[config.mk]
export PLATFORM = asap7
export DESIGN_NAME = isqrt_seq
export DESIGN_NICKNAME = d
export VERILOG_FILES = /design/src/rtl/isqrt_seq.sv
export SDC_FILE = /design/constraint.sdc
export NUM_CORES = 1
export LEC_CHECK = 0
export BUFFER_PORTS_ARGS = -buffer_cell BUFx2_ASAP7_75t_R
export CELL_PAD_IN_SITES_DETAIL_PLACEMENT = 0
export CELL_PAD_IN_SITES_GLOBAL_PLACEMENT = 1
export CORE_UTILIZATION = 49
export CORNER = TC
export CTS_CLUSTER_SIZE = 25
export DETAILED_ROUTE_END_ITERATION = 8
export HOLD_SLACK_MARGIN = 8.0
export PLACE_DENSITY = 0.87
export SLEW_MARGIN = 20
export SYNTH_ARGS = -nofsm -noshare
export SYNTH_HDL_FRONTEND = slang
export SYNTH_SLANG_ARGS = --single-unit
[constraint.sdc]
# times in ps, capacitances in fF
create_clock -name clk -period 460 [get_ports clk]
set_clock_uncertainty 15 [all_clocks]
set_input_delay 46 -clock clk [delete_from_list [all_inputs] [get_ports clk]]
set_output_delay 46 -clock clk [all_outputs]
set_load 5 [all_outputs]
[src/rtl/isqrt_seq.sv]
// Sequential unsigned integer square root, one root bit per clock.
// Radix-4 restoring recurrence behind valid/ready handshakes.
module isqrt_seq #(
    parameter int INPUTWIDTH = 42,
    localparam int N = (INPUTWIDTH + 1) / 2
) (
    input  logic                  clk,
    input  logic                  rst_n,
    input  logic                  in_valid,
    output logic                  in_ready,
    input  logic [INPUTWIDTH-1:0] data_in,
    output logic                  out_valid,
    input  logic                  out_ready,
    output logic [N-1:0]          root_out,
    output logic [N:0]            rem_out,
    output logic                  busy
);

    typedef enum logic [1:0] {IDLE, CALC, DONE} state_e;

    localparam int CW = (N > 1) ? $clog2(N) : 1;
    localparam logic [CW-1:0] LAST = CW'(N - 1);

    state_e          state_q, state_d;
    logic [CW-1:0]   cnt_q, cnt_d;
    logic [2*N-1:0]  rad_q, rad_d;
    logic [N-1:0]    root_q, root_d;
    logic [N+1:0]    rem_q, rem_d;
    logic [N-1:0]    res_root_q, res_root_d;
    logic [N:0]      res_rem_q, res_rem_d;

    logic [N+3:0]    trial, test;
    logic            fits;

    // Partial remainder with the next radicand digit pair appended
    always_comb begin
        trial = {rem_q, rad_q[2*N-1 -: 2]};
        test  = (N+4)'({root_q, 2'b01});
        fits  = (trial >= test);
    end

    always_comb begin
        state_d    = state_q;
        cnt_d      = cnt_q;
        rad_d      = rad_q;
        root_d     = root_q;
        rem_d      = rem_q;
        res_root_d = res_root_q;
        res_rem_d  = res_rem_q;
        unique case (state_q)
            IDLE: begin
                if (in_valid) begin
                    rad_d                   = '0;
                    rad_d[INPUTWIDTH-1:0]   = data_in;
                    root_d                  = '0;
                    rem_d                   = '0;
                    cnt_d                   = LAST;
                    state_d                 = CALC;
                end
            end
            CALC: begin
                rad_d     = rad_q << 2;
                root_d    = root_q << 1;
                root_d[0] = fits;
                rem_d     = (N+2)'(fits ? trial - test : trial);
                if (cnt_q == '0) begin
                    res_root_d = root_d;
                    res_rem_d  = rem_d[N:0];
                    state_d    = DONE;
                end else begin
                    cnt_d = cnt_q - CW'(1);
                end
            end
            DONE: begin
                if (out_ready) begin
                    state_d = IDLE;
                end
            end
            default: state_d = IDLE;
        endcase
    end

    always_ff @(posedge clk or negedge rst_n) begin
        if (!rst_n) begin
            state_q    <= IDLE;
            cnt_q      <= '0;
            rad_q      <= '0;
            root_q     <= '0;
            rem_q      <= '0;
            res_root_q <= '0;
            res_rem_q  <= '0;
        end else begin
            state_q    <= state_d;
            cnt_q      <= cnt_d;
            rad_q      <= rad_d;
            root_q     <= root_d;
            rem_q      <= rem_d;
            res_root_q <= res_root_d;
            res_rem_q  <= res_rem_d;
        end
    end

    assign in_ready  = (state_q == IDLE);
    assign out_valid = (state_q == DONE);
    assign busy      = (state_q != IDLE);
    assign root_out  = res_root_q;
    assign rem_out   = res_rem_q;

endmodule

[asap7_excerpts/config.mk]
# Excerpt of asap7/config.mk
# A value set with ?= is a default, which the design's own settings replace.
export DONT_USE_CELLS          = *x1p*_ASAP7* *xp*_ASAP7*
export DONT_USE_CELLS          += SDF* ICG*
export IO_PLACER_H             ?= M4
export IO_PLACER_V             ?= M5
export PLACE_DENSITY ?= 0.60
export MIN_ROUTING_LAYER       ?= M2
export MIN_CLK_ROUTING_LAYER   ?= M4
export MAX_ROUTING_LAYER       ?= M7
[asap7_excerpts/tech.lef]
# Excerpt of asap7/lef/asap7_tech_1x_201209.lef
LAYER M1
  TYPE ROUTING ;
  DIRECTION VERTICAL ;
  PITCH 0.036 ;
  WIDTH 0.018 ;
END M1
LAYER M2
  TYPE ROUTING ;
  DIRECTION HORIZONTAL ;
  WIDTH 0.018 ;
  PITCH 0.045 0.036 ;
END M2
LAYER M3
  TYPE ROUTING ;
  DIRECTION VERTICAL ;
  PITCH 0.036 ;
  WIDTH 0.018 ;
END M3
LAYER M4
  TYPE ROUTING ;
  DIRECTION HORIZONTAL ;
  PITCH 0.048 ;
  WIDTH 0.024 ;
END M4
LAYER M5
  TYPE ROUTING ;
  DIRECTION VERTICAL ;
  PITCH 0.048 ;
  WIDTH 0.024 ;
END M5
LAYER M6
  TYPE ROUTING ;
  DIRECTION HORIZONTAL ;
  PITCH 0.064 ;
  WIDTH 0.032 ;
END M6
LAYER M7
  TYPE ROUTING ;
  DIRECTION VERTICAL ;
  PITCH 0.064 ;
  WIDTH 0.032 ;
  TYPE ROUTING ;
  DIRECTION VERTICAL ;
END M7
# Excerpt of asap7/lef/asap7sc7p5t_28_R_1x_220121a.lef
SITE asap7sc7p5t
  CLASS CORE ;
  SIZE 0.054 BY 0.270 ;
END asap7sc7p5t
[asap7_excerpts/setRC.tcl]
# Excerpt of asap7/setRC.tcl
# kohm/um and fF/um, for estimates until the routed wires are extracted.
set_layer_rc -layer M2 -resistance 4.62311E-02 -capacitance 1.84542E-01
set_layer_rc -layer M3 -resistance 3.63251E-02 -capacitance 1.53955E-01
set_layer_rc -layer M4 -resistance 2.03083E-02 -capacitance 1.89434E-01
set_layer_rc -layer M5 -resistance 1.93005E-02 -capacitance 1.71593E-01
set_layer_rc -layer M6 -resistance 1.18619E-02 -capacitance 1.76146E-01
set_layer_rc -layer M7 -resistance 1.25311E-02 -capacitance 1.47030E-01
set_wire_rc -signal -resistance 3.23151E-02 -capacitance 1.73323E-01
set_wire_rc -clock -resistance 5.13971E-02 -capacitance 1.44549E-01
[asap7_excerpts/cells.lib]
/* Excerpt of the cell library that the flow read, with its values unchanged. Cells: for some kinds
   of gate, the type with the most instances after synthesis of run 1. Some cells of the worst setup
   path after layout of run 1 are included. Delay tables are given for some arcs of that path. Where
   several tables fit an arc's edges, the slowest sets its delay; tables that set no delay on this
   path are left out. Units and nominal conditions, the same in each file, are given once.
   Everything else is left out. */
/* asap7/lib/NLDM/asap7sc7p5t_AO_RVT_TT_nldm_211120.lib.gz */
library (asap7sc7p5t_AO_RVT_TT_nldm_211120) {
  delay_model : table_lookup;
  capacitive_load_unit (1,ff);
  leakage_power_unit : "1pW";
  time_unit : "1ps";
  voltage_unit : "1V";
  nom_temperature : 25;
  nom_voltage : 0.7;
  operating_conditions (PVT_0P7V_25C) {
    process : 1;
    temperature : 25;
    voltage : 0.7;
  }
  cell (AOI21x1_ASAP7_75t_R) {
    area : 0.11664;
    leakage_power () {
      value : 126.959;
    }
    pin (Y) {
      direction : output;
      function : "(!A1 * !B) + (!A2 * !B)";
    }
    pin (A1) {
      direction : input;
      capacitance : 1.11252;
    }
    pin (A2) {
      direction : input;
      capacitance : 0.963289;
    }
    pin (B) {
      direction : input;
      capacitance : 1.13437;
    }
  }
}
/* asap7/lib/NLDM/asap7sc7p5t_INVBUF_RVT_TT_nldm_220122.lib.gz */
library (asap7sc7p5t_INVBUF_RVT_TT_nldm_211120) {
  cell (INVx1_ASAP7_75t_R) {
    area : 0.04374;
    leakage_power () {
      value : 51.1588;
    }
    pin (Y) {
      direction : output;
      function : "!A";
    }
    pin (A) {
      direction : input;
      capacitance : 0.619928;
    }
  }
}
/* asap7/lib/NLDM/asap7sc7p5t_SEQ_RVT_TT_nldm_220123.lib */
library (asap7sc7p5t_SEQ_RVT_TT_nldm_220123) {
  cell (DFFASRHQNx1_ASAP7_75t_R) {
    area : 0.37908;
    leakage_power () {
      value : 288.555;
    }
    pin (QN) {
      direction : output;
      function : "IQN";
    }
    pin (CLK) {
      direction : input;
      capacitance : 0.462899;
    }
    pin (D) {
      direction : input;
      capacitance : 0.561679;
    }
    pin (RESETN) {
      direction : input;
      capacitance : 0.73979;
    }
    pin (SETN) {
      direction : input;
      capacitance : 1.07945;
    }
    ff (IQN,IQNN) {
      clear : "!SETN";
      clocked_on : "CLK";
      next_state : "!D";
      preset : "!RESETN";
    }
  }
}
/* asap7/lib/NLDM/asap7sc7p5t_SIMPLE_RVT_TT_nldm_211120.lib.gz */
library (asap7sc7p5t_SIMPLE_RVT_TT_nldm_211120) {
  lu_table_template (delay_template_7x7_x1) {
    variable_1 : input_net_transition;
    variable_2 : total_output_net_capacitance;
  }
  cell (AND2x2_ASAP7_75t_R) {
    area : 0.08748;
    pin (Y) {
      direction : output;
      function : "(A * B)";
      timing () {
        related_pin : "A";
        timing_sense : positive_unate;
        timing_type : combinational;
        cell_fall (delay_template_7x7_x1) {
          index_1 ("5, 10, 20, 40, 80, 160, 320");
          index_2 ("1.44, 2.88, 5.76, 11.52, 23.04, 46.08, 92.16");
          values ( \
            "19.9919, 23.1239, 28.4419, 38.1415, 57.0317, 94.551, 169.473", \
            "21.725, 24.9537, 30.1952, 40.002, 58.8645, 96.4032, 171.287", \
            "25.4196, 28.5315, 33.8085, 43.554, 62.4467, 99.9708, 174.893", \
            "32.0602, 35.2617, 40.5906, 50.3558, 69.2527, 106.786, 181.715", \
            "42.0096, 45.4473, 51.0381, 60.9304, 79.8153, 117.313, 192.227", \
            "56.0245, 59.8294, 65.762, 75.786, 94.7709, 132.358, 207.182", \
            "75.3548, 79.7091, 86.2756, 96.7841, 115.751, 153.2, 228.1" \
          );
        }
      }
    }
    pin (A) {
      direction : input;
      capacitance : 0.483326;
    }
    pin (B) {
      direction : input;
      capacitance : 0.526322;
    }
  }
  cell (MAJx2_ASAP7_75t_R) {
    area : 0.13122;
    pin (Y) {
      direction : output;
      function : "(A * B) + (A * C) + (B * C)";
      timing () {
        related_pin : "C";
        timing_sense : positive_unate;
        timing_type : combinational;
        when : "(A * !B)";
        cell_rise (delay_template_7x7_x1) {
          index_1 ("5, 10, 20, 40, 80, 160, 320");
          index_2 ("1.44, 2.88, 5.76, 11.52, 23.04, 46.08, 92.16");
          values ( \
            "22.9437, 26.6765, 33.106, 44.9311, 67.9225, 113.582, 204.757", \
            "24.3646, 28.1007, 34.5283, 46.3576, 69.3448, 115.006, 206.182", \
            "26.8897, 30.6036, 37.0249, 48.8453, 71.8371, 117.537, 208.707", \
            "31.1481, 34.9184, 41.3826, 53.2347, 76.2243, 121.9, 213.066", \
            "37.4861, 41.3613, 47.9161, 59.87, 82.9479, 128.662, 219.829", \
            "46.2544, 50.3454, 57.1194, 69.1703, 92.2854, 138.115, 229.366", \
            "57.2679, 61.8176, 69.0016, 81.2932, 104.368, 150.214, 241.367" \
          );
        }
      }
    }
    pin (A) {
      direction : input;
      capacitance : 0.597618;
    }
    pin (B) {
      direction : input;
      capacitance : 1.12771;
    }
    pin (C) {
      direction : input;
      capacitance : 0.95901;
    }
  }
  cell (NAND2x1_ASAP7_75t_R) {
    area : 0.08748;
    leakage_power () {
      value : 91.2355;
    }
    pin (Y) {
      direction : output;
      function : "(!A) + (!B)";
      timing () {
        related_pin : "A";
        timing_sense : negative_unate;
        timing_type : combinational;
        cell_rise (delay_template_7x7_x1) {
          index_1 ("5, 10, 20, 40, 80, 160, 320");
          index_2 ("0.72, 1.44, 2.88, 5.76, 11.52, 23.04, 46.08");
          values ( \
            "10.3771, 13.3413, 19.1228, 30.5845, 53.379, 98.8811, 189.833", \
            "12.0925, 15.154, 20.9162, 32.3863, 55.2153, 100.62, 191.583", \
            "15.7507, 18.7545, 24.5881, 36.0576, 58.8838, 104.254, 195.214", \
            "21.3315, 25.3203, 32.1452, 43.7216, 66.2966, 111.945, 202.613", \
            "29.1912, 34.8475, 43.9521, 58.3469, 81.6269, 126.7, 217.199", \
            "40.4332, 48.1528, 60.5689, 80.4883, 110.823, 157.212, 247.532", \
            "57.4361, 67.6185, 84.5849, 111.54, 153.242, 214.379, 309.309" \
          );
        }
      }
    }
    pin (A) {
      direction : input;
      capacitance : 0.990183;
    }
    pin (B) {
      direction : input;
      capacitance : 0.990331;
    }
  }
}
# The excerpt's cells in the synthesized netlist of run 1
[synth_cells_by_type] cell="DFFASRHQNx1" count=136 total_area_um2=51.555
[synth_cells_by_type] cell="INVx1" count=95 total_area_um2=4.155
[synth_cells_by_type] cell="NAND2x1" count=69 total_area_um2=6.036
[synth_cells_by_type] cell="AOI21x1" count=58 total_area_um2=6.765
[synth_cells_by_type] cell="AND2x2" count=58 total_area_um2=5.074
[synth_cells_by_type] cell="MAJx2" count=8 total_area_um2=1.050
[synth_cells_by_type] cell="types not in the excerpt (30)" count=346 total_area_um2=39.541
[synth_cells_by_type] cell="all cells" count=770 total_area_um2=114.176

# Cell delays on the worst setup path of the routed design of run 1
# With extracted wires. A load is pins plus wire; the timer also models wire resistance, so a delay can differ from the table's value at that load.
[layout_launch] path_kind="reg-to-reg" launch_clk_at_ps=84.2
[layout_arcs] cell="DFFASRHQNx1" pins="CLK->QN" edges="rise->fall" input_wire_delay_ps=0.0 input_slew_ps=16.3 fanout=3 output_load_fF=3.38 arc_delay_ps=73.3
[layout_arcs] cell="NAND2x1" pins="A->Y" edges="fall->rise" input_wire_delay_ps=0.1 input_slew_ps=42.2 fanout=2 output_load_fF=2.03 arc_delay_ps=28.6
[layout_arcs] cell="INVx1" pins="A->Y" edges="rise->fall" input_wire_delay_ps=0.3 input_slew_ps=31.2 fanout=1 output_load_fF=1.61 arc_delay_ps=16.5
[layout_arcs] cell="FAx1" pins="CI->CON" edges="fall->rise" input_wire_delay_ps=0.1 input_slew_ps=18.5 fanout=2 output_load_fF=2.17 arc_delay_ps=34.3
[layout_arcs] cell="MAJx2" pins="C->Y" edges="rise->rise" input_wire_delay_ps=0.1 input_slew_ps=61.8 fanout=2 output_load_fF=1.32 arc_delay_ps=34.2
[layout_arcs] cell="OA211x2" pins="A2->Y" edges="rise->rise" input_wire_delay_ps=0.1 input_slew_ps=12.7 fanout=3 output_load_fF=2.52 arc_delay_ps=30.8
[layout_arcs] cell="OAI21x1" pins="A1->Y" edges="rise->fall" input_wire_delay_ps=0.2 input_slew_ps=19.2 fanout=3 output_load_fF=2.25 arc_delay_ps=15.3
[layout_arcs] cell="AND2x2" pins="A->Y" edges="fall->fall" input_wire_delay_ps=0.1 input_slew_ps=22.2 fanout=3 output_load_fF=2.70 arc_delay_ps=28.8
[layout_arcs] cell="OAI21x1" pins="A1->Y" edges="fall->rise" input_wire_delay_ps=0.2 input_slew_ps=14.5 fanout=2 output_load_fF=1.40 arc_delay_ps=16.0
[layout_arcs] cell="BUFx3" pins="A->Y" edges="rise->rise" input_wire_delay_ps=0.1 input_slew_ps=20.9 fanout=15 output_load_fF=13.43 arc_delay_ps=36.8
[layout_arcs] cell="AND3x1" pins="A->Y" edges="rise->rise" input_wire_delay_ps=1.2 input_slew_ps=45.8 fanout=1 output_load_fF=1.27 arc_delay_ps=34.8
[layout_arcs] cell="XNOR2x2" pins="B->Y" edges="rise->fall" input_wire_delay_ps=0.2 input_slew_ps=18.2 fanout=2 output_load_fF=1.19 arc_delay_ps=37.1
[layout_arcs] cell="AO32x1" pins="A3->Y" edges="fall->fall" input_wire_delay_ps=0.1 input_slew_ps=11.6 fanout=1 output_load_fF=0.62 arc_delay_ps=31.2
[layout_capture] arrival_ps=504.5 t_required_ps=521.6 setup_slack_ps=17.1

==> impl_metrics.ini, run 1 <==
[final_layout]
n_fill_cell = 1211
post-route-cell-area_um2 = 140.4
drive_above_1_share_pct = 40.62
num-nets-final = 1127
antenna_cells = 0
layout_area_growth_over_synthesis_pct = 23.00

[die]
initial_core_util_pct = 49.59
die_x_um = 17.26
floorplan.rows = 56
floorplan.io_pins = 92
coreArea_um2 = 230.2
fp.dieH_um = 17.26
die_area_um2 = 298.0

[grt]
grt_start_max_net_pins = 73
number_of_global_route_vias_before_repair = 7816
grt.overflow.total = 0
globalRouteTotalUtil_pct = 9.698
grt_first_pass_wirelength_um = 3789

[sta]
fmax_mhz = 2258
finalMaxSlewViolations = 0
totalNegativeSetupSlack_ps = 0
timing.max_slew.rel_slack_pct = 47.95
worstMarginPinSlew_ps = 166.6
final_report_setup_violation_count = 0
post-route-period-util_pct = 96.28
timing.final.ws_setup_ps = 17.09
rsz0062_at_grt = no
final_hold_viols = 0
final.min_clock_period_ps = 442.9

[yosys]
synth-main-ff-cell = DFFASRHQNx1
synth.most_common_cell = DFFASRHQNx1
synth_simple_gate_area_share_pct = 12.72
syn_area_um2 = 114.2
synth_commonest_cells = DFFASRHQNx1 (136), INVx1 (95), NAND2x1 (69)
yosys_register_bits = 136
synth-compound-area-share_pct = 26.96
synth.top_cells.by_area = DFFASRHQNx1 (45%), AOI21x1 (5.9%), XNOR2x2 (5.8%)
synth-xor-area-share_pct = 6.934
avgSynthCellArea_um2 = 0.1483
synth.lib_cells_used.distinct = 36
post-synth-top-area-cell = DFFASRHQNx1
yosysWarningCount = 1
async_set_or_reset_register_ratio_after_synthesis_pct = 100.0
netlist.area_leader.share_pct = 45.15
dominant_combinational_cell_family_by_area_after_synthesis = compound AO/OA/AOI/OAI gates
synth_seq_area_share_pct = 45.15
netlist_instances = 770
synth_fa_ha_area_share_pct = 1.098

[critical_path]
crit-reg2reg-capture = rem_q[19]$_DFFE_PN0P_
endpoint_kind = flop
r2r_cells = 12
setup.worst_path.class = reg -> reg
crit_required_ps = 522
reg2reg_setup_slack_ps = 17
critical_path_arrival_ps = 505
path_max_fanout = 15
crit-reg2reg-launch = rad_q[41]$_DFFE_PN0P_
start_kind = flop

[clocking]
tritoncts = done
ctsHtreeMaxLevel = 4
worst_skew_pair.late_latency_ps = 84
numCtsBuffers = 17
path_clk_slew_ps = 16
clock_sink_count = 136
cts-root-to-sink-buffers = 2
clk_root_buffer_cell = BUFx4
postCtsSetupBuffers = 0

[place]
globalplace.congestion = 0.5977
placement.setup.worst_slack_ps = 25.05
detailedPlacementHpwl_um = 1568
placed_area_um2 = 128.4
io_buffers = 91

[hold_path]
worstHoldPathType = in -> async

[route]
drtPass1Iterations = 4
drc_errors = 0
vias = 8343
wire_per_inst_um = 1.937
detail_route.wirelength.m2_um = 840
dr_wl_m4_um = 211
wl_m3_um = 1210
remaining_number_of_nets_flagged_by_the_antenna_check_after_routing = 0
route.final.wire_length_um = 2334
drt-vias-per-instance = 6.924
detail_route.iter0.violations = 264

[status]
run_status = finished clean

[flow_run]
timing.max_cap.violations = 0

[power]
power.density_cell_area_mw_per_mm2 = 20370
max-vdd-ir-drop_mv = 6.001
final_total_power_uw = 2861
power_leakage_uw = 0.09247
==> registers in the layout, summed over array words and instances (netlist names) <==
name      flops
cnt_q         5
state_q       2
rem_q        23
rad_q        42
root_out     21
rem_out      22
root_q       21
==> report_power, final <==
part	switching [uW]	internal, uW
Clock	156	190
Sequential	156	619
Combinational	853	886
Total	1160	1700
==> cells by family after synthesis <==
group,after synthesis
AOI/OAI and AO/OA,266
buffers and inverters,148
xor gates and xnor gates,49
DFF,136
other,1
adders and majority gates,9
and+or+nand+nor,161
==> per-stage QoR <==
step | util [%] | hold WS (ps) | instances
floorplan | - | 9.837 | 905
detailed placement | 55.78 | 42.08 | 1079
global placement | 55.78 | 41.39 | 1079
global route | 60.99 | 8.151 | 1205
finish | 60.99 | 3.975 | 1205
CTS | 60.99 | 9.549 | 1205
==> what timing repair did <==
item,CTS,global route
hold buffers,94,0
endpoints found under the setup margin,0,0
hold endpoints to repair,109,0
==> worst max-delay path by stage <==
stage          slack (ps)               endpoint                   from  cells after the start
2_1_floorplan          36  rem_q[15]$_DFFE_PN0P_  rad_q[40]$_DFFE_PN0P_                     12
3_3_place_gp           32  rem_q[14]$_DFFE_PN0P_  rad_q[41]$_DFFE_PN0P_                     12
3_5_place_dp           25  rem_q[19]$_DFFE_PN0P_  rad_q[41]$_DFFE_PN0P_                     12
4_1_cts                20  rem_q[19]$_DFFE_PN0P_  rad_q[41]$_DFFE_PN0P_                     12
5_1_grt                 3  rem_q[19]$_DFFE_PN0P_  rad_q[41]$_DFFE_PN0P_                     12
6_report               17  rem_q[19]$_DFFE_PN0P_  rad_q[41]$_DFFE_PN0P_                     12
==> final cells by class <==
type                       instances  area, um^2  share of cell area (%)
clock buffer                      20       3.951                   2.814
clock inverter                    12       1.108                  0.7890
inverter                         100       4.447                   3.167
multi-input combinational        485       54.47                   38.79
sequential                       136       51.55                   36.71
tap                              112       3.266                   2.326
tie                              136       5.949                   4.236
timing repair buffer             204       15.69                   11.17
==> cell usage in the layout, fill, tap and decap left out, types with 13 or more instances in the layout <==
master,count
BUFx10,19
AO21x1,40
AND2x2,58
INVx1,95
AOI21x1,58
OAI22x1,19
XNOR2x2,41
TIEHIx1,136
OA21x2,34
BUFx2,183
BUFx3,13
OA211x2,49
DFFASRHQNx1,136
AO32x1,33
NAND2x1,69
==> metal layers <==
layer,vias to the layer above,track usage (%)
M7,-,0
M6,2,0
M5,4,2.789
M4,82,2.318
M3,502,20.22
M2,4630,22.15
M1,3123,-
==> worst max-delay path: stages (launching register included) <==
cell	delay, ps
DFFASRHQNx1	73
NAND2x1	29
INVx1	17
FAx1	34
MAJx2	34
OA211x2	31
OAI21x1	15
AND2x2	29
OAI21x1	16
BUFx3	37
AND3x1	35
XNOR2x2	37
AO32x1	31
(Power assumes the default switching activity.)
==> run 2: changes to the inputs <==
Settings changed: REMOVE_ABC_BUFFERS from default to 1.
Clock period 460 ps to 420 ps, I/O delays scaled along.
==> impl_metrics.ini, run 2 (synthesis results as in run 1) <==
[critical_path]
cp_slowest_cell = DFFASRHQNx1
reg2reg_setup_slack_ps = 5
setup.worst_path.class = reg -> reg
crit_required_ps = 461
crit-reg2reg-launch = rad_q[40]$_DFFE_PN0P_
endpoint_kind = flop
critical_path_arrival_ps = 456
path_max_fanout = 10
worst_path_most_repeated_cell = OAI21x1
r2r_cells = 12
slowest_delay_ps = 65
cp_cell_sequence = NAND2x1 -> INVx1 -> FAx1 -> MAJx2 -> OA211x2 -> OAI21x1 -> AND2x2 -> OAI21x1 -> BUFx6f -> AND3x1 -> XNOR2x2 -> OAI22x1
start_kind = flop
crit-reg2reg-capture = rem_q[15]$_DFFE_PN0P_

[power]
power.density_cell_area_mw_per_mm2 = 22280
power.combinational.fraction_pct = 61.6
netSwitchingFraction_pct = 40.63
power_leakage_uw = 0.09520
pwr-share-seq_pct = 26.3
power_switching_uw = 1291
internal_power_uw = 1886
p_clk_share_pct = 12.1
max-vdd-ir-drop_mv = 7.062

[sta]
fmax_mhz = 2411
timing.max_slew.rel_slack_pct = 5.195
totalNegativeSetupSlack_ps = 0
final_report_setup_violation_count = 0
finalMaxSlewViolations = 0
final.min_clock_period_ps = 414.7
final_hold_viols = 0
post-route-period-util_pct = 98.75
timing.final.ws_setup_ps = 5.264
worstMarginPinSlew_ps = 303.4
rsz0062_at_grt = yes

[final_layout]
num-nets-final = 1145
most_common_library_cell_in_the_layout_ignoring_fill_and_taps = BUFx2
n_fill_cell = 1213
antenna_cells = 0
layout_area_growth_over_synthesis_pct = 24.89
drive_above_1_share_pct = 41.58
largest_register_ffs = 42
layout_common_cells = BUFx2 (185), DFFASRHQNx1 (136), TIEHIx1 (136), INVx1 (95), NAND2x1 (69)
registers.top_by_ff_count = rad_q

[route]
detail_route.iter0.violations = 297
route.final.wire_length_um = 2318
dr_wl_m4_um = 240
remaining_number_of_nets_flagged_by_the_antenna_check_after_routing = 0
drt-vias-per-instance = 6.998
drc_errors = 0
wl_m3_um = 1221
wire_per_inst_um = 1.895
vias = 8559
drtPass1Iterations = 6
detail_route.wirelength.m2_um = 804

[die]
coreArea_um2 = 230.2
floorplan.io_pins = 92
die_x_um = 17.26
initial_core_util_pct = 49.59
die_area_um2 = 298.0
floorplan.rows = 56
fp.dieH_um = 17.26

[flow_run]
timing.max_cap.violations = 0

[hold_path]
launch_instance_of_the_worst_min_delay_path = out_ready
worst_hold_path_endpoint = state_q[1]$_DFFE_PN0P_
worstHoldPathType = in -> reg
hold_path_depth = 6

[clocking]
ctsHtreeMaxLevel = 4
clk_root_buffer_cell = BUFx4
path_clk_slew_ps = 15
numCtsBuffers = 17
clock_sink_count = 136
worst_skew_pair.late_latency_ps = 84
tritoncts = done
cts-root-to-sink-buffers = 2

[place]
detailedPlacementHpwl_um = 1546
globalplace.congestion = 0.6048
io_buffers = 91
placement.setup.worst_slack_ps = 1.799

[grt]
grt_start_max_net_pins = 106
grt_first_pass_wirelength_um = 3771
grt.overflow.total = 0
number_of_global_route_vias_before_repair = 7916
globalRouteTotalUtil_pct = 9.585

[status]
run_status = finished clean
[run 2: how the worst max path moves through the flow]
stage	from	endpoint	slack, ps
detailed placement	rad_q[41]$_DFFE_PN0P_	rem_q[19]$_DFFE_PN0P_	2
global route	rad_q[40]$_DFFE_PN0P_	rem_q[4]$_DFFE_PN0P_	-6
global placement	rad_q[41]$_DFFE_PN0P_	rem_q[19]$_DFFE_PN0P_	9
floorplan	state_q[1]$_DFFE_PN0P_	cnt_q[1]$_DFFE_PN0P_	-210
finish	rad_q[40]$_DFFE_PN0P_	rem_q[15]$_DFFE_PN0P_	5
CTS	rad_q[41]$_DFFE_PN0P_	rem_q[19]$_DFFE_PN0P_	0.05
[run 2: critical path: cells and delay by family (launching register included)]
kind,cells,cell delay [ps]
AOI/OAI and AO/OA,4,81
DFF,1,65
and+or+nand+nor,3,79
buffers and inverters,2,40
xor gates and xnor gates,1,40
adders and majority gates,2,65
[run 2: metrics by stage]
step                utilization, %  hold slack [ps]  cells  instance area (um^2)  power [uW]
finish                       61.93            16.49   1223                 142.6        3177
global route                 61.93            13.26   1223                 142.6        3283
floorplan                        -            5.837    857                 116.4        2497
global placement             56.22            41.36   1090                 129.4        2747
detailed placement           56.22            42.03   1090                 129.4        2762
CTS                          61.74            12.41   1218                 142.2        3165
[run 2: cell type report]
cell class / instances / area (um^2) / share of cell area (%)
inverters: 100 / 4.447 / 3.119
tie cells: 136 / 5.949 / 4.172
multi-input cells: 485 / 54.47 / 38.20
flip-flops and latches: 136 / 51.55 / 36.16
clock inverters: 13 / 1.808 / 1.268
well taps: 112 / 3.266 / 2.290
clock buffers: 19 / 3.747 / 2.628
repair buffers: 222 / 17.35 / 12.17
[run 2: timing repair]
item,CTS,global route
endpoints found under the hold margin,112,0
pin swaps,1,5
cloned,0,0
setup buffers,0,5
setup endpoints to repair,6,25
hold buffers,96,0
[run 2: layer usage]
| metal | track usage, % | up-vias | part of all wire (%) |
|---|---|---|---|
| M1 | - | 3160 | - |
| M5 | 2.277 | 0 | 2.2 |
| M6 | 0 | 0 | 0 |
| M4 | 2.748 | 60 | 10 |
| M2 | 21.15 | 4832 | 35 |
| M7 | 0 | - | 0 |
| M3 | 20.57 | 507 | 53 |
[run 2: power by group through the flow]
stage	logic, uW	clock network (uW)	registers [uW]
floorplan	1660	0	838
global placement	1900	0	842
detailed placement	1920	0	842
CTS	1940	388	835
global route	2040	399	847
finish	1960	384	835
==> run 3: changes to the inputs <==
Settings changed: BUFFER_PORTS_ARGS -buffer_cell BUFx2_ASAP7_75t_R to default, CORE_UTILIZATION 49 to 52, DONT_BUFFER_PORTS from default to 1, PLACE_DENSITY 0.87 to default, PLACE_DENSITY_LB_ADDON from default to 0.1.
==> impl_metrics.ini, run 3 (synthesis results as in run 1) <==
[place]
detailedPlacementHpwl_um = 1604
placement.setup.worst_slack_ps = 3.824
globalplace.congestion = 0.6136
io_buffers = 0
dp.cells = 994

[status]
run_status = finished clean

[sta]
worstMarginPinSlew_ps = 225.5
post-route-period-util_pct = 99.43
fmax_mhz = 2395
timing.max_slew.rel_slack_pct = 29.54
rsz0062_at_grt = yes
timing.final.ws_setup_ps = 2.411
final.min_clock_period_ps = 417.6
final_hold_viols = 0
finalMaxSlewViolations = 0
final_report_setup_violation_count = 0

[route]
wire_per_inst_um = 2.065
remaining_number_of_nets_flagged_by_the_antenna_check_after_routing = 0
detail_route.iter0.violations = 203
drt-vias-per-instance = 7.165
detail_route.wirelength.m2_um = 872
drtPass1Iterations = 4
route.final.wire_length_um = 2418
dr_wl_m4_um = 246
wl_m3_um = 1245
drc_errors = 0
vias = 8390

[clocking]
path_clk_slew_ps = 16
cts-root-to-sink-buffers = 2
tritoncts = done
numCtsBuffers = 17
ctsHtreeMaxLevel = 4
clock_sink_count = 136
clk_root_buffer_cell = BUFx4
worst_skew_pair.late_latency_ps = 84

[flow_run]
timing.max_cap.violations = 0

[grt]
number_of_global_route_vias_before_repair = 7821
globalRouteTotalUtil_pct = 10.54
grt_first_pass_wirelength_um = 3865
grt_start_max_net_pins = 137
grt.overflow.total = 0

[critical_path]
reg2reg_setup_slack_ps = 2
endpoint_kind = flop
path_max_fanout = 12
crit-reg2reg-capture = rem_q[15]$_DFFE_PN0P_
critical_path_arrival_ps = 461
crit-reg2reg-launch = rad_q[40]$_DFFE_PN0P_
setup.worst_path.class = reg -> reg
crit_required_ps = 463
start_kind = flop
r2r_cells = 12

[hold_path]
launch_instance_of_the_worst_min_delay_path = data_in[5]
worst_hold_path_endpoint = rad_q[5]$_DFFE_PN0P_
worstHoldPathType = in -> reg
hold_path_depth = 6

[final_layout]
layout_area_growth_over_synthesis_pct = 21.15
layout_common_cells = BUFx2 (140), DFFASRHQNx1 (136), TIEHIx1 (136), INVx1 (94), NAND2x1 (69)
antenna_cells = 0
registers.top_by_ff_count = rad_q
most_common_library_cell_in_the_layout_ignoring_fill_and_taps = BUFx2
finalNonFillerCells = 1171
largest_register_ffs = 42
drive_above_1_share_pct = 39.04
postLayoutCoreUtil_pct = 64.35
num-nets-final = 1097

[die]
die_area_um2 = 282.8
fp.dieH_um = 16.82
initial_core_util_pct = 53.12
die_x_um = 16.82
coreArea_um2 = 214.9
floorplan.io_pins = 92
floorplan.rows = 54

[power]
power_leakage_uw = 0.09305
max-vdd-ir-drop_mv = 6.854
power.density_cell_area_mw_per_mm2 = 23330
final_total_power_uw = 3228
-- run 3: cell types whose count changed in the layout (fill, tap and decap cells not counted), sizes merged --
| cell | delta |
|---|---|
| CKINVDC | -2 |
| BUF | -44 |
| INV | -2 |
-- run 3: cell type report --
type | count | area (um^2)
fill | 1140 | 76.62
tie | 136 | 5.949
timing repair buffer | 174 | 13.60
clock inverter | 9 | 0.7582
multi-input combinational | 485 | 54.47
tap | 108 | 3.149
inverter | 100 | 4.461
clock buffer | 23 | 4.374
sequential | 136 | 51.55
-- run 3: critical path, cell delays in order (launching register included) --
cell and delay [ps]:
DFFASRHQNx1 64, NAND2x1 27, INVx2 13, FAx1 33, MAJx2 34, OA211x2 32, OAI21x1 15, AND2x2 29
OAI21x1 21, BUFx6f 26, AND3x1 27, XNOR2x2 39, OAI22x1 16
-- run 3: power breakdown --
part | leakage [uW] | internal [uW] | switching (uW)
sequential | 0.0238 | 678 | 158
combinational | 0.0619 | 1030 | 978
clock | 0.00730 | 222 | 160
-- run 3: per-stage QoR --
stage               instance area (um^2)  TNS (ps)  hold WS [ps]
detailed placement                 122.3         0         8.393
global placement                   122.3         0         9.691
CTS                                137.9         0         11.01
global route                       138.3    -89.12         11.75
finish                             138.3         0         15.78
floorplan                          116.4    -12862         5.837
-- run 3: worst max-delay path by stage --
stage	slack [ps]	depth (start not counted)	startpoint	end
3_5_place_dp	4	12	rad_q[41]$_DFFE_PN0P_	rem_q[19]$_DFFE_PN0P_
3_3_place_gp	6	12	rad_q[41]$_DFFE_PN0P_	rem_q[19]$_DFFE_PN0P_
5_1_grt	-11	12	rad_q[40]$_DFFE_PN0P_	rem_q[15]$_DFFE_PN0P_
2_1_floorplan	-210	4	state_q[1]$_DFFE_PN0P_	cnt_q[1]$_DFFE_PN0P_
6_report	2	12	rad_q[40]$_DFFE_PN0P_	rem_q[15]$_DFFE_PN0P_
4_1_cts	0.4	12	rad_q[41]$_DFFE_PN0P_	rem_q[6]$_DFFE_PN0P_
-- run 3: metal layers --
layer  up-vias  share of wire, %  track usage, %
M7           -                 0               0
M6           0                 0               0
M5           0               2.2           2.204
M4          68                10           3.254
M3         504                51           22.15
M2        4756                36           23.78
M1        3062                 -               -
-- run 3: what timing repair did --
item | 4_1_cts | 5_1_grt
setup buffers | 0 | 4
setup endpoints to repair | 0 | 25
hold buffers | 141 | 0
hold endpoints to repair | 201 | 0
